--- src/rtl/mem_arbiter.sv ---
// rtl/mem_arbiter.sv - round-robin arbiter sharing one registered-read, byte-strobed mem port
// One grant at a time: grant cycle drives mem, next cycle captures read data, then a held response.
module mem_arbiter #(
  parameter int NUM_REQ    = 4,
  parameter int ADDR_WIDTH = 4,
  parameter int DATA_WIDTH = 32
) (
  input  logic                              clk_i,
  input  logic                              arst_ni,
  input  logic [NUM_REQ-1:0]                req_valid_i,
  output logic [NUM_REQ-1:0]                req_ready_o,
  input  logic [NUM_REQ*ADDR_WIDTH-1:0]     req_addr_i,
  input  logic [NUM_REQ-1:0]                req_we_i,
  input  logic [NUM_REQ*DATA_WIDTH-1:0]     req_wdata_i,
  input  logic [NUM_REQ*DATA_WIDTH/8-1:0]   req_wstrb_i,
  output logic [NUM_REQ-1:0]                rsp_valid_o,
  input  logic [NUM_REQ-1:0]                rsp_ready_i,
  output logic [DATA_WIDTH-1:0]             rsp_rdata_o,
  output logic [ADDR_WIDTH-1:0]             mem_addr_o,
  output logic                              mem_we_o,
  output logic [DATA_WIDTH-1:0]             mem_wdata_o,
  output logic [DATA_WIDTH/8-1:0]           mem_wstrb_o,
  input  logic [DATA_WIDTH-1:0]             mem_rdata_i
);

  localparam int IDW = (NUM_REQ > 1) ? $clog2(NUM_REQ) : 1;
  localparam int SW  = DATA_WIDTH / 8;

  typedef enum logic [1:0] {IDLE, CAPTURE, RESP} state_t;

  state_t                 state_q, state_d;
  logic [IDW-1:0]         prio_q, prio_d;
  logic [IDW-1:0]         gnt_id_q, gnt_id_d;
  logic                   gnt_we_q, gnt_we_d;
  logic [DATA_WIDTH-1:0]  rsp_data_q, rsp_data_d;

  logic                   found;
  logic [IDW-1:0]         win;

  // Scan from prio upward with an explicit wrap so non-power-of-2 counts work.
  always_comb begin
    int             idx;
    logic [IDW-1:0] cand;
    found = 1'b0;
    win   = '0;
    idx   = 0;
    cand  = '0;
    for (int k = 0; k < NUM_REQ; k++) begin
      idx = int'(prio_q) + k;
      if (idx >= NUM_REQ) idx = idx - NUM_REQ;
      cand = IDW'(idx);
      if (!found && req_valid_i[cand]) begin
        found = 1'b1;
        win   = cand;
      end
    end
  end

  always_comb begin
    state_d     = state_q;
    prio_d      = prio_q;
    gnt_id_d    = gnt_id_q;
    gnt_we_d    = gnt_we_q;
    rsp_data_d  = rsp_data_q;
    req_ready_o = '0;
    rsp_valid_o = '0;
    rsp_rdata_o = '0;
    mem_addr_o  = '0;
    mem_we_o    = 1'b0;
    mem_wdata_o = '0;
    mem_wstrb_o = '0;

    case (state_q)
      IDLE: begin
        // Grant is gated by reset so nothing reaches mem while arst_ni is low.
        if (found && arst_ni) begin
          req_ready_o[win] = 1'b1;
          mem_addr_o  = req_addr_i[win*ADDR_WIDTH +: ADDR_WIDTH];
          mem_we_o    = req_we_i[win];
          mem_wdata_o = req_wdata_i[win*DATA_WIDTH +: DATA_WIDTH];
          mem_wstrb_o = req_wstrb_i[win*SW +: SW];
          gnt_id_d    = win;
          gnt_we_d    = req_we_i[win];
          prio_d      = (win == IDW'(NUM_REQ-1)) ? '0 : win + IDW'(1);
          state_d     = CAPTURE;
        end
      end
      CAPTURE: begin
        rsp_data_d = gnt_we_q ? '0 : mem_rdata_i;
        state_d    = RESP;
      end
      RESP: begin
        rsp_valid_o[gnt_id_q] = 1'b1;
        rsp_rdata_o           = rsp_data_q;
        if (rsp_ready_i[gnt_id_q]) state_d = IDLE;
      end
      default: state_d = IDLE;
    endcase
  end

  always_ff @(posedge clk_i or negedge arst_ni) begin
    if (!arst_ni) begin
      state_q    <= IDLE;
      prio_q     <= '0;
      gnt_id_q   <= '0;
      gnt_we_q   <= 1'b0;
      rsp_data_q <= '0;
    end else begin
      state_q    <= state_d;
      prio_q     <= prio_d;
      gnt_id_q   <= gnt_id_d;
      gnt_we_q   <= gnt_we_d;
      rsp_data_q <= rsp_data_d;
    end
  end

endmodule

--- config.mk ---
export PLATFORM = ihp-sg13g2
export DESIGN_NAME = mem_arbiter
export DESIGN_NICKNAME = d
export VERILOG_FILES = /design/src/rtl/mem_arbiter.sv
export SDC_FILE = /design/constraint.sdc
export NUM_CORES = 1
export LEC_CHECK = 0
export BUFFER_PORTS_ARGS = -buffer_cell sg13g2_buf_4
export CAP_MARGIN = 20
export CORE_UTILIZATION = 35
export CTS_BUF_LIST = sg13g2_buf_8
export CTS_CLUSTER_DIAMETER = 200
export DETAILED_ROUTE_END_ITERATION = 6
export PLACE_DENSITY = 0.77
export SLEW_MARGIN = 40
export SYNTH_ARGS = -nofsm -noshare
export SYNTH_HDL_FRONTEND = slang
export SYNTH_SLANG_ARGS = --single-unit
--- constraint.sdc ---
create_clock -name clk_i -period 1.5 [get_ports clk_i]
set_input_delay 0.225 -clock clk_i [delete_from_list [all_inputs] [get_ports clk_i]]
set_output_delay 0.225 -clock clk_i [all_outputs]
set_load 0.03 [all_outputs]
==> results of run 1 <==
==> final timing paths <==
kind                                 start               to  slack (ns)
max                              prio_q[1]  mem_wdata_o[10]       -0.15
min                        mem_rdata_i[31]   rsp_data_q[31]        0.23
max reg2reg                      prio_q[1]         gnt_we_q        0.11
min reg2reg                 rsp_data_q[31]   rsp_data_q[31]        0.28
max in group asynchronous          arst_ni   rsp_data_q[22]        0.56
min in group asynchronous          arst_ni   rsp_data_q[16]        0.43
==> cells by family (layout without fill, tap and decap cells) <==
kind of cell | Yosys count | in the layout
AND/OR/NAND/NOR | 120 | 120
AO/OA/AOI/OAI | 83 | 83
flip-flops | 39 | 39
XOR/XNOR | 1 | 1
multiplexers | 84 | 84
buffers and inverters | 82 | 424
==> area by class of cell <==
type | instances | area share, %
Clock buffer | 9 | 1.852
Clock inverter | 1 | 0.04750
Inverter | 47 | 2.359
Multi-Input combinational cell | 288 | 30.41
Sequential cell | 39 | 16.70
Timing Repair Buffer | 367 | 48.62
==> worst max-delay path, delay by kind of cell (launching register included) <==
family | cells | cell delay, ns
AND/OR/NAND/NOR | 2 | 0.23
flip-flops | 1 | 0.21
AO/OA/AOI/OAI | 3 | 0.32
buffers and inverters | 5 | 0.49
==> registers in the layout, summed over array words and instances, names as in the netlist <==
| signal | cells |
|---|---|
| gnt_id_q | 2 |
| gnt_we_q | 1 |
| prio_q | 2 |
| rsp_data_q | 32 |
| state_q | 2 |
==> what timing repair did <==
action,CTS,global route
setup endpoints to repair,45,45
resized for setup,48,30
setup buffers,14,5
pin swaps,11,18
==> routing by layer <==
layer   vias up  GRT usage (%)  wire length [um]
Metal5        -              0                 3
Metal4        2         0.2070               304
Metal3       51          20.47             12800
Metal2     1819          22.42             10220
Metal1     2097              -                 -
==> stage by stage <==
step / setup TNS (ns) / power (W)
2_1_floorplan: 0 / 0.004790
3_3_place_gp: -1.549 / 0.005913
3_5_place_dp: -1.970 / 0.005996
4_1_cts: -3.972 / 0.007127
5_1_grt: -9.530 / 0.007766
6_report: -4.309 / 0.007383
==> layout by cell type, fill, tap and decap left out, types with 34 or more instances in the layout <==
cell,count
nand2_1,65
a22oi_1,41
o21ai_1,37
inv_1,42
buf_1,44
buf_4,272
and2_1,34
mux2_2,55
dfrbpq_1,37
buf_8,47
==> power by group through the flow <==
| stage | Sequential, W | Clock (W) | Combinational [W] |
|---|---|---|---|
| 3_3_place_gp | 0.00230 | 0 | 0.00361 |
| 5_1_grt | 0.00235 | 0.000764 | 0.00465 |
| 3_5_place_dp | 0.00231 | 0 | 0.00368 |
| 6_report | 0.00231 | 0.000707 | 0.00437 |
| 2_1_floorplan | 0.00225 | 0 | 0.00254 |
| 4_1_cts | 0.00230 | 0.000722 | 0.00410 |
==> metrics.md, run 1 <==
| Metric | Value |
|---|---|
| GP Congestion | `0.7135` |
| Post-synthesis mux area share | `between 20% and 30%` |
| Syn-to-layout area delta | `81.34%` |
| I/O Pins | `287` |
| Synth cell count leaders | `65 x nand2_1, 55 x mux2_2, 47 x inv_1, 41 x a22oi_1, 39 x dfrbpq_1` |
| Post-CTS Hold Buffers | `0` |
| Layout net count | `roughly 960` |
| Final Cell Area | `11460 um^2` |
| Worst Tran Pin Value | `0.2475 ns` |
| Initial DRC count | `129` |
| Final min period | `1.645 ns` |
| Syn_nets | `615` |
| Ys Warns | `1` |
| Mean Syn Cell Area | `approximately 15 um^2` |
| Chip height | `between 150 and 200 um` |
| DP Cell Count | `723` |
| Logic pwr share | `59.2%` |
| DP Wirelength | `roughly 20000 um` |
| Compound-Gate Fraction of Synth Area | `13.27%` |
| Fraction of layout cells with a size suffix above 1 | `a little over half` |
| # port buffers | `286` |
| Cell accounting for the most synthesized area | `dfrbpq_1` |
| Area contributors post-synth | `dfrbpq_1 30%, mux2_2 17%, mux2_1 8.0%, nand2_1 7.5%, a22oi_1 7.0%` |
| Post-Route WL | `around 23000 um` |
| Die Span X | `approximately 170 um` |
| Root Driver | `buf_8` |
| Relative slew slack | `about nine tenths` |
| Clock-pin slew on the worst setup and hold paths | `0.03 ns` |
| Clk buf depth | `2` |
| Hold violation count in the final report | `0` |
| Routed via count | `3969` |
| Commonest register cell after synthesis | `dfrbpq_1` |
| Cell row count | `35` |
| Clock sinks | `39` |
| GRT Util Overall | `10.76%` |
| Period Utilization, post-route | `109.7%` |
| Hold slack | `about 0.23 ns` |
| R2r worst-path depth | `11` |
| Seq/Total Area, Yosys | `between 30% and 40%` |
| Num tapcells | `0` |
| Count leader, synth | `nand2_1` |
| Clk_skew | `roughly 0.0016 ns` |
| Multi-input combinational cell area | `3485 um^2` |
| Critical path class | `flop to primary output` |
| Failing checks | `setup timing` |
| Floorplan Core Area | `17720 um^2` |
| Setup WS pre-CTS | `-0.09268 ns` |
| Internal power | `0.005024 W` |
| Leakage | `538.6 nW` |
| Synth unique cells | `24` |
| CTS tree | `done` |
| Max Slew Vio Count | `0` |
| Initial antenna violation count | `0` |
| TritonRoute pass-1 iters | `4` |
| Total grt overflow | `0` |
| Routed Antenna Nets | `0` |
| F_max | `607.8 MHz` |
| Flop pwr share | `a little under a third` |
| Max stage delay on crit path | `0.21 ns` |
| Post-synthesis simple-gate area fraction | `15.25%` |
| Largest family of logic cells by synthesized area | `multiplexers` |
| Worst min path class | `input port to flop` |
| Switching portion of total power | `31.94%` |
| Initial Utilization | `35.67%` |
| Syn Std Cell Area | `6320 um^2` |
| Worst EP arrival | `1.42 ns` |
| Vias in the first global route | `4492` |
| Vias/cell | `about 5.3` |
| Slowest-stage cell, CP | `dfrbpq_2` |
| Htree depth | `3` |
| Hold depth | `3` |
| Final setup vio count | `42` |
| Post-synthesis xor/xnor area fraction | `0.2297%` |
| Setup crit end kind | `primary output` |
| Finished Layout Cells | `751` |
| Filler Cell Count | `842` |
| CTS buffer count | `9` |
| Yosys reg bits | `39` |
| Residual DRC | `0` |
| Status | `complete, but fails checks` |
| Synth Instances | `409` |
| Req. time, crit path | `1.27 ns` |
| Final core utilization | `64.68%` |
| Final worst slack | `-0.1453 ns` |
| Placement Cell Area | `10460 um^2` |
| Diode count | `0` |
| Sw power | `0.002358 W` |
| Setup crit start kind | `flop` |
| Power per cell area | `~640 nW/um^2` |
| Die ar. | `28690 um^2` |
| Clock power share | `9.6%` |
| Yosys top cell area share | `30.24%` |
| First-pass GRT wire length | `33580 um` |
| Max_cap viols | `0` |
| Wire per inst | `31.06 um` |
| Maximum VDD drop | `10900 uV` |
| Flip-flop and latch area | `~1900 um^2` |
| Worst Path Max Fanout | `8` |
| Largest net degree at the start of global routing | `9` |
| Max-fanout violation count | `0` |
| CP cell instances | `nor2b_2 -> a21o_1 -> a221oi_1 -> buf_2 -> and2_2 -> buf_8 -> buf_1 -> a22oi_1 -> inv_1 -> buf_4` |
| Worst-skew pair later-pin latency | `about 0.17 ns` |
| RSZ-0062 raised after global routing | `yes` |
No activity file was read; power rests on OpenSTA's default activity.
==> run 2: changes to the inputs <==
- MAX_ROUTING_LAYER: default -> Metal4
==> run 2 against run 1 <==
The flow still finishes with violations (setup timing); sequential power about the same; sequential cell count unchanged; worst hold slack about the same; register-to-register slack about the same; fmax down 0.79%; final cell count down 0.13%; non-clock buffer count down 1; clock skew about the same; worst setup slack worse by 0.013 ns; first-iteration DRC count unchanged.
==> metrics.md, run 2 (synthesized netlist as in run 1, its figures left out) <==
| Metric | Value |
|---|---|
| Power per cell area | `644.7 nW/um^2` |
| Post-CTS Hold Buffers | `0` |
| Setup crit start kind | `flop` |
| Wire per inst | `31.11 um` |
| Worst path buffer plus inverter count | `5` |
| Status | `complete, but fails checks` |
| Number of flip-flops in the largest register | `32` |
| Logic pwr share | `59.1%` |
| Switching portion of total power | `31.97%` |
| First-pass GRT wire length | `33670 um` |
| Max stage delay on crit path | `0.21 ns` |
| GP Congestion | `0.9098` |
| Cell row count | `35` |
| Initial Utilization | `35.67%` |
| Initial DRC count | `129` |
| Maximum VDD drop | `~11000 uV` |
| Leakage | `539.3 nW` |
| CP cell instances | `nor2b_2 -> a21o_1 -> a221oi_1 -> buf_2 -> and2_2 -> buf_8 -> buf_1 -> a22oi_1 -> inv_1 -> buf_4` |
| Layout net count | `957` |
| Num tapcells | `0` |
| Commonest cells after routing, fill and taps aside | `272 x buf_4, 65 x nand2_1, 55 x mux2_2` |
| Die ar. | `28690 um^2` |
| Top delay family on crit path | `buffers and inverters` |
| Hold depth | `3` |
| Residual DRC | `0` |
| R2r worst-path depth | `11` |
| Vias in the first global route | `4525` |
| Setup WS pre-CTS | `-0.09268 ns` |
| Clock power share | `9.6%` |
| Req. time, crit path | `1.27 ns` |
| Clock sinks | `39` |
| Clk_skew | `around 0.0013 ns` |
| Diode count | `0` |
| TritonRoute pass-1 iters | `4` |
| RSZ-0062 raised after global routing | `yes` |
| Hold slack | `roughly 0.23 ns` |
| Clk buf depth | `2` |
| Final setup vio count | `42` |
| Levels on crit path | `10` |
| Max-fanout violation count | `0` |
| Vias/cell | `approximately 5.3` |
| Critical path class | `flop to primary output` |
| Routed Antenna Nets | `0` |
| Slowest-stage cell, CP | `dfrbpq_2` |
| Final worst slack | `-0.1583 ns` |
| Root Driver | `buf_8` |
| Syn-to-layout area delta | `81.22%` |
| Post-Route WL | `23340 um` |
| Routed via count | `3974` |
| Worst min path class | `input port to flop` |
| GRT Util Overall | `around 15%` |
| Sw power | `0.002360 W` |
| Total power | `0.007384 W` |
| Largest net degree at the start of global routing | `9` |
| DP Wirelength | `20040 um` |
| Worst EP arrival | `1.43 ns` |
| Setup crit end kind | `primary output` |
| Clock-pin slew on the worst setup and hold paths | `0.03 ns` |
| Fraction of layout cells with a size suffix above 1 | `53.47%` |
| Max_cap viols | `0` |
| CTS tree | `done` |
| Setup TNS Final | `-4.513 ns` |
| Flop pwr share | `31.3%` |
| Final min period | `~1.7 ns` |
| Htree depth | `3` |
| Failing checks | `setup timing` |
| # port buffers | `286` |
| Largest register by flop count | `rsp_data_q` |
| Worst Tran Pin Value | `0.2478 ns` |
| Commonest non-fill, non-tap cell in the layout | `buf_4` |
| Worst Path Max Fanout | `8` |
| Hold violation count in the final report | `0` |
| I/O Pins | `~290` |
| Die Span X | `around 170 um` |
| CTS buffer count | `9` |
| Total grt overflow | `0` |
| Chip height | `approximately 170 um` |
| Relative slew slack | `approximately nine tenths` |
| Floorplan Core Area | `17720 um^2` |
| Worst-skew pair later-pin latency | `0.17 ns` |
| F_max | `603.0 MHz` |
| Max Slew Vio Count | `0` |
| Period Utilization, post-route | `110.6%` |
| Initial antenna violation count | `0` |
| Internal power | `0.005023 W` |
## run 2: cell types whose count changed in the layout (fill, tap and decap cells not counted), sizes merged
| cell | previous run | this run |
|---|---|---|
| buf | 376 | 375 |
## run 2: metal layers
layer	wire [um]	GRT usage, %
Metal5	0	-
Metal2	10190	22.19
Metal4	319	0.3662
Metal3	12830	20.50
## run 2: power groups by stage
stage / logic [W] / clock network (W) / registers, W
2_1_floorplan: 0.00254 / 0 / 0.00225
3_5_place_dp: 0.00368 / 0 / 0.00231
3_3_place_gp: 0.00361 / 0 / 0.00230
4_1_cts: 0.00410 / 0.000722 / 0.00230
6_report: 0.00437 / 0.000708 / 0.00231
5_1_grt: 0.00465 / 0.000764 / 0.00235
## run 2: worst register-to-register path, stage by stage (launching register included)
cell	delay (ns)
dfrbpq_2	0.22
nand2b_1	0.09
a21o_1	0.10
nand3_1	0.11
buf_2	0.11
buf_8	0.09
buf_8	0.09
mux2_1	0.12
a22oi_1	0.13
buf_1	0.10
buf_1	0.06
o21ai_1	0.04
## run 2: worst paths after layout
path / end / startpoint / slack (ns)
worst max-delay path: mem_wdata_o[10] / prio_q[1] / -0.16
worst min register to register: rsp_data_q[31] / rsp_data_q[31] / 0.28
worst max register to register: gnt_we_q / prio_q[1] / 0.11
worst min-delay path: rsp_data_q[31] / mem_rdata_i[31] / 0.23
min in group asynchronous: rsp_data_q[16] / arst_ni / 0.43
max in group asynchronous: rsp_data_q[26] / arst_ni / 0.57
## run 2: area by class of cell
cell class                 instances  area (um^2)
clock buffer                       9        212.3
clock inverter                     1        5.443
fill                             841         6265
inverter                          47        270.3
multi-input combinational        288         3485
sequential                        39         1914
timing repair buffer             366         5565
## run 2: per-stage QoR
step | utilization [%] | std cells | area (um^2)
floorplan | - | 409 | 6320
global placement | 59.05 | 723 | 10460
detailed placement | 59.05 | 723 | 10460
CTS | 63.07 | 747 | 11170
global route | 64.64 | 750 | 11450
finish | 64.64 | 750 | 11450
## run 2: repair_timing
item / in CTS / in global routing
pin swaps: 11 / 17
setup endpoints to repair: 45 / 45
resized for setup: 48 / 29
setup buffers: 14 / 3
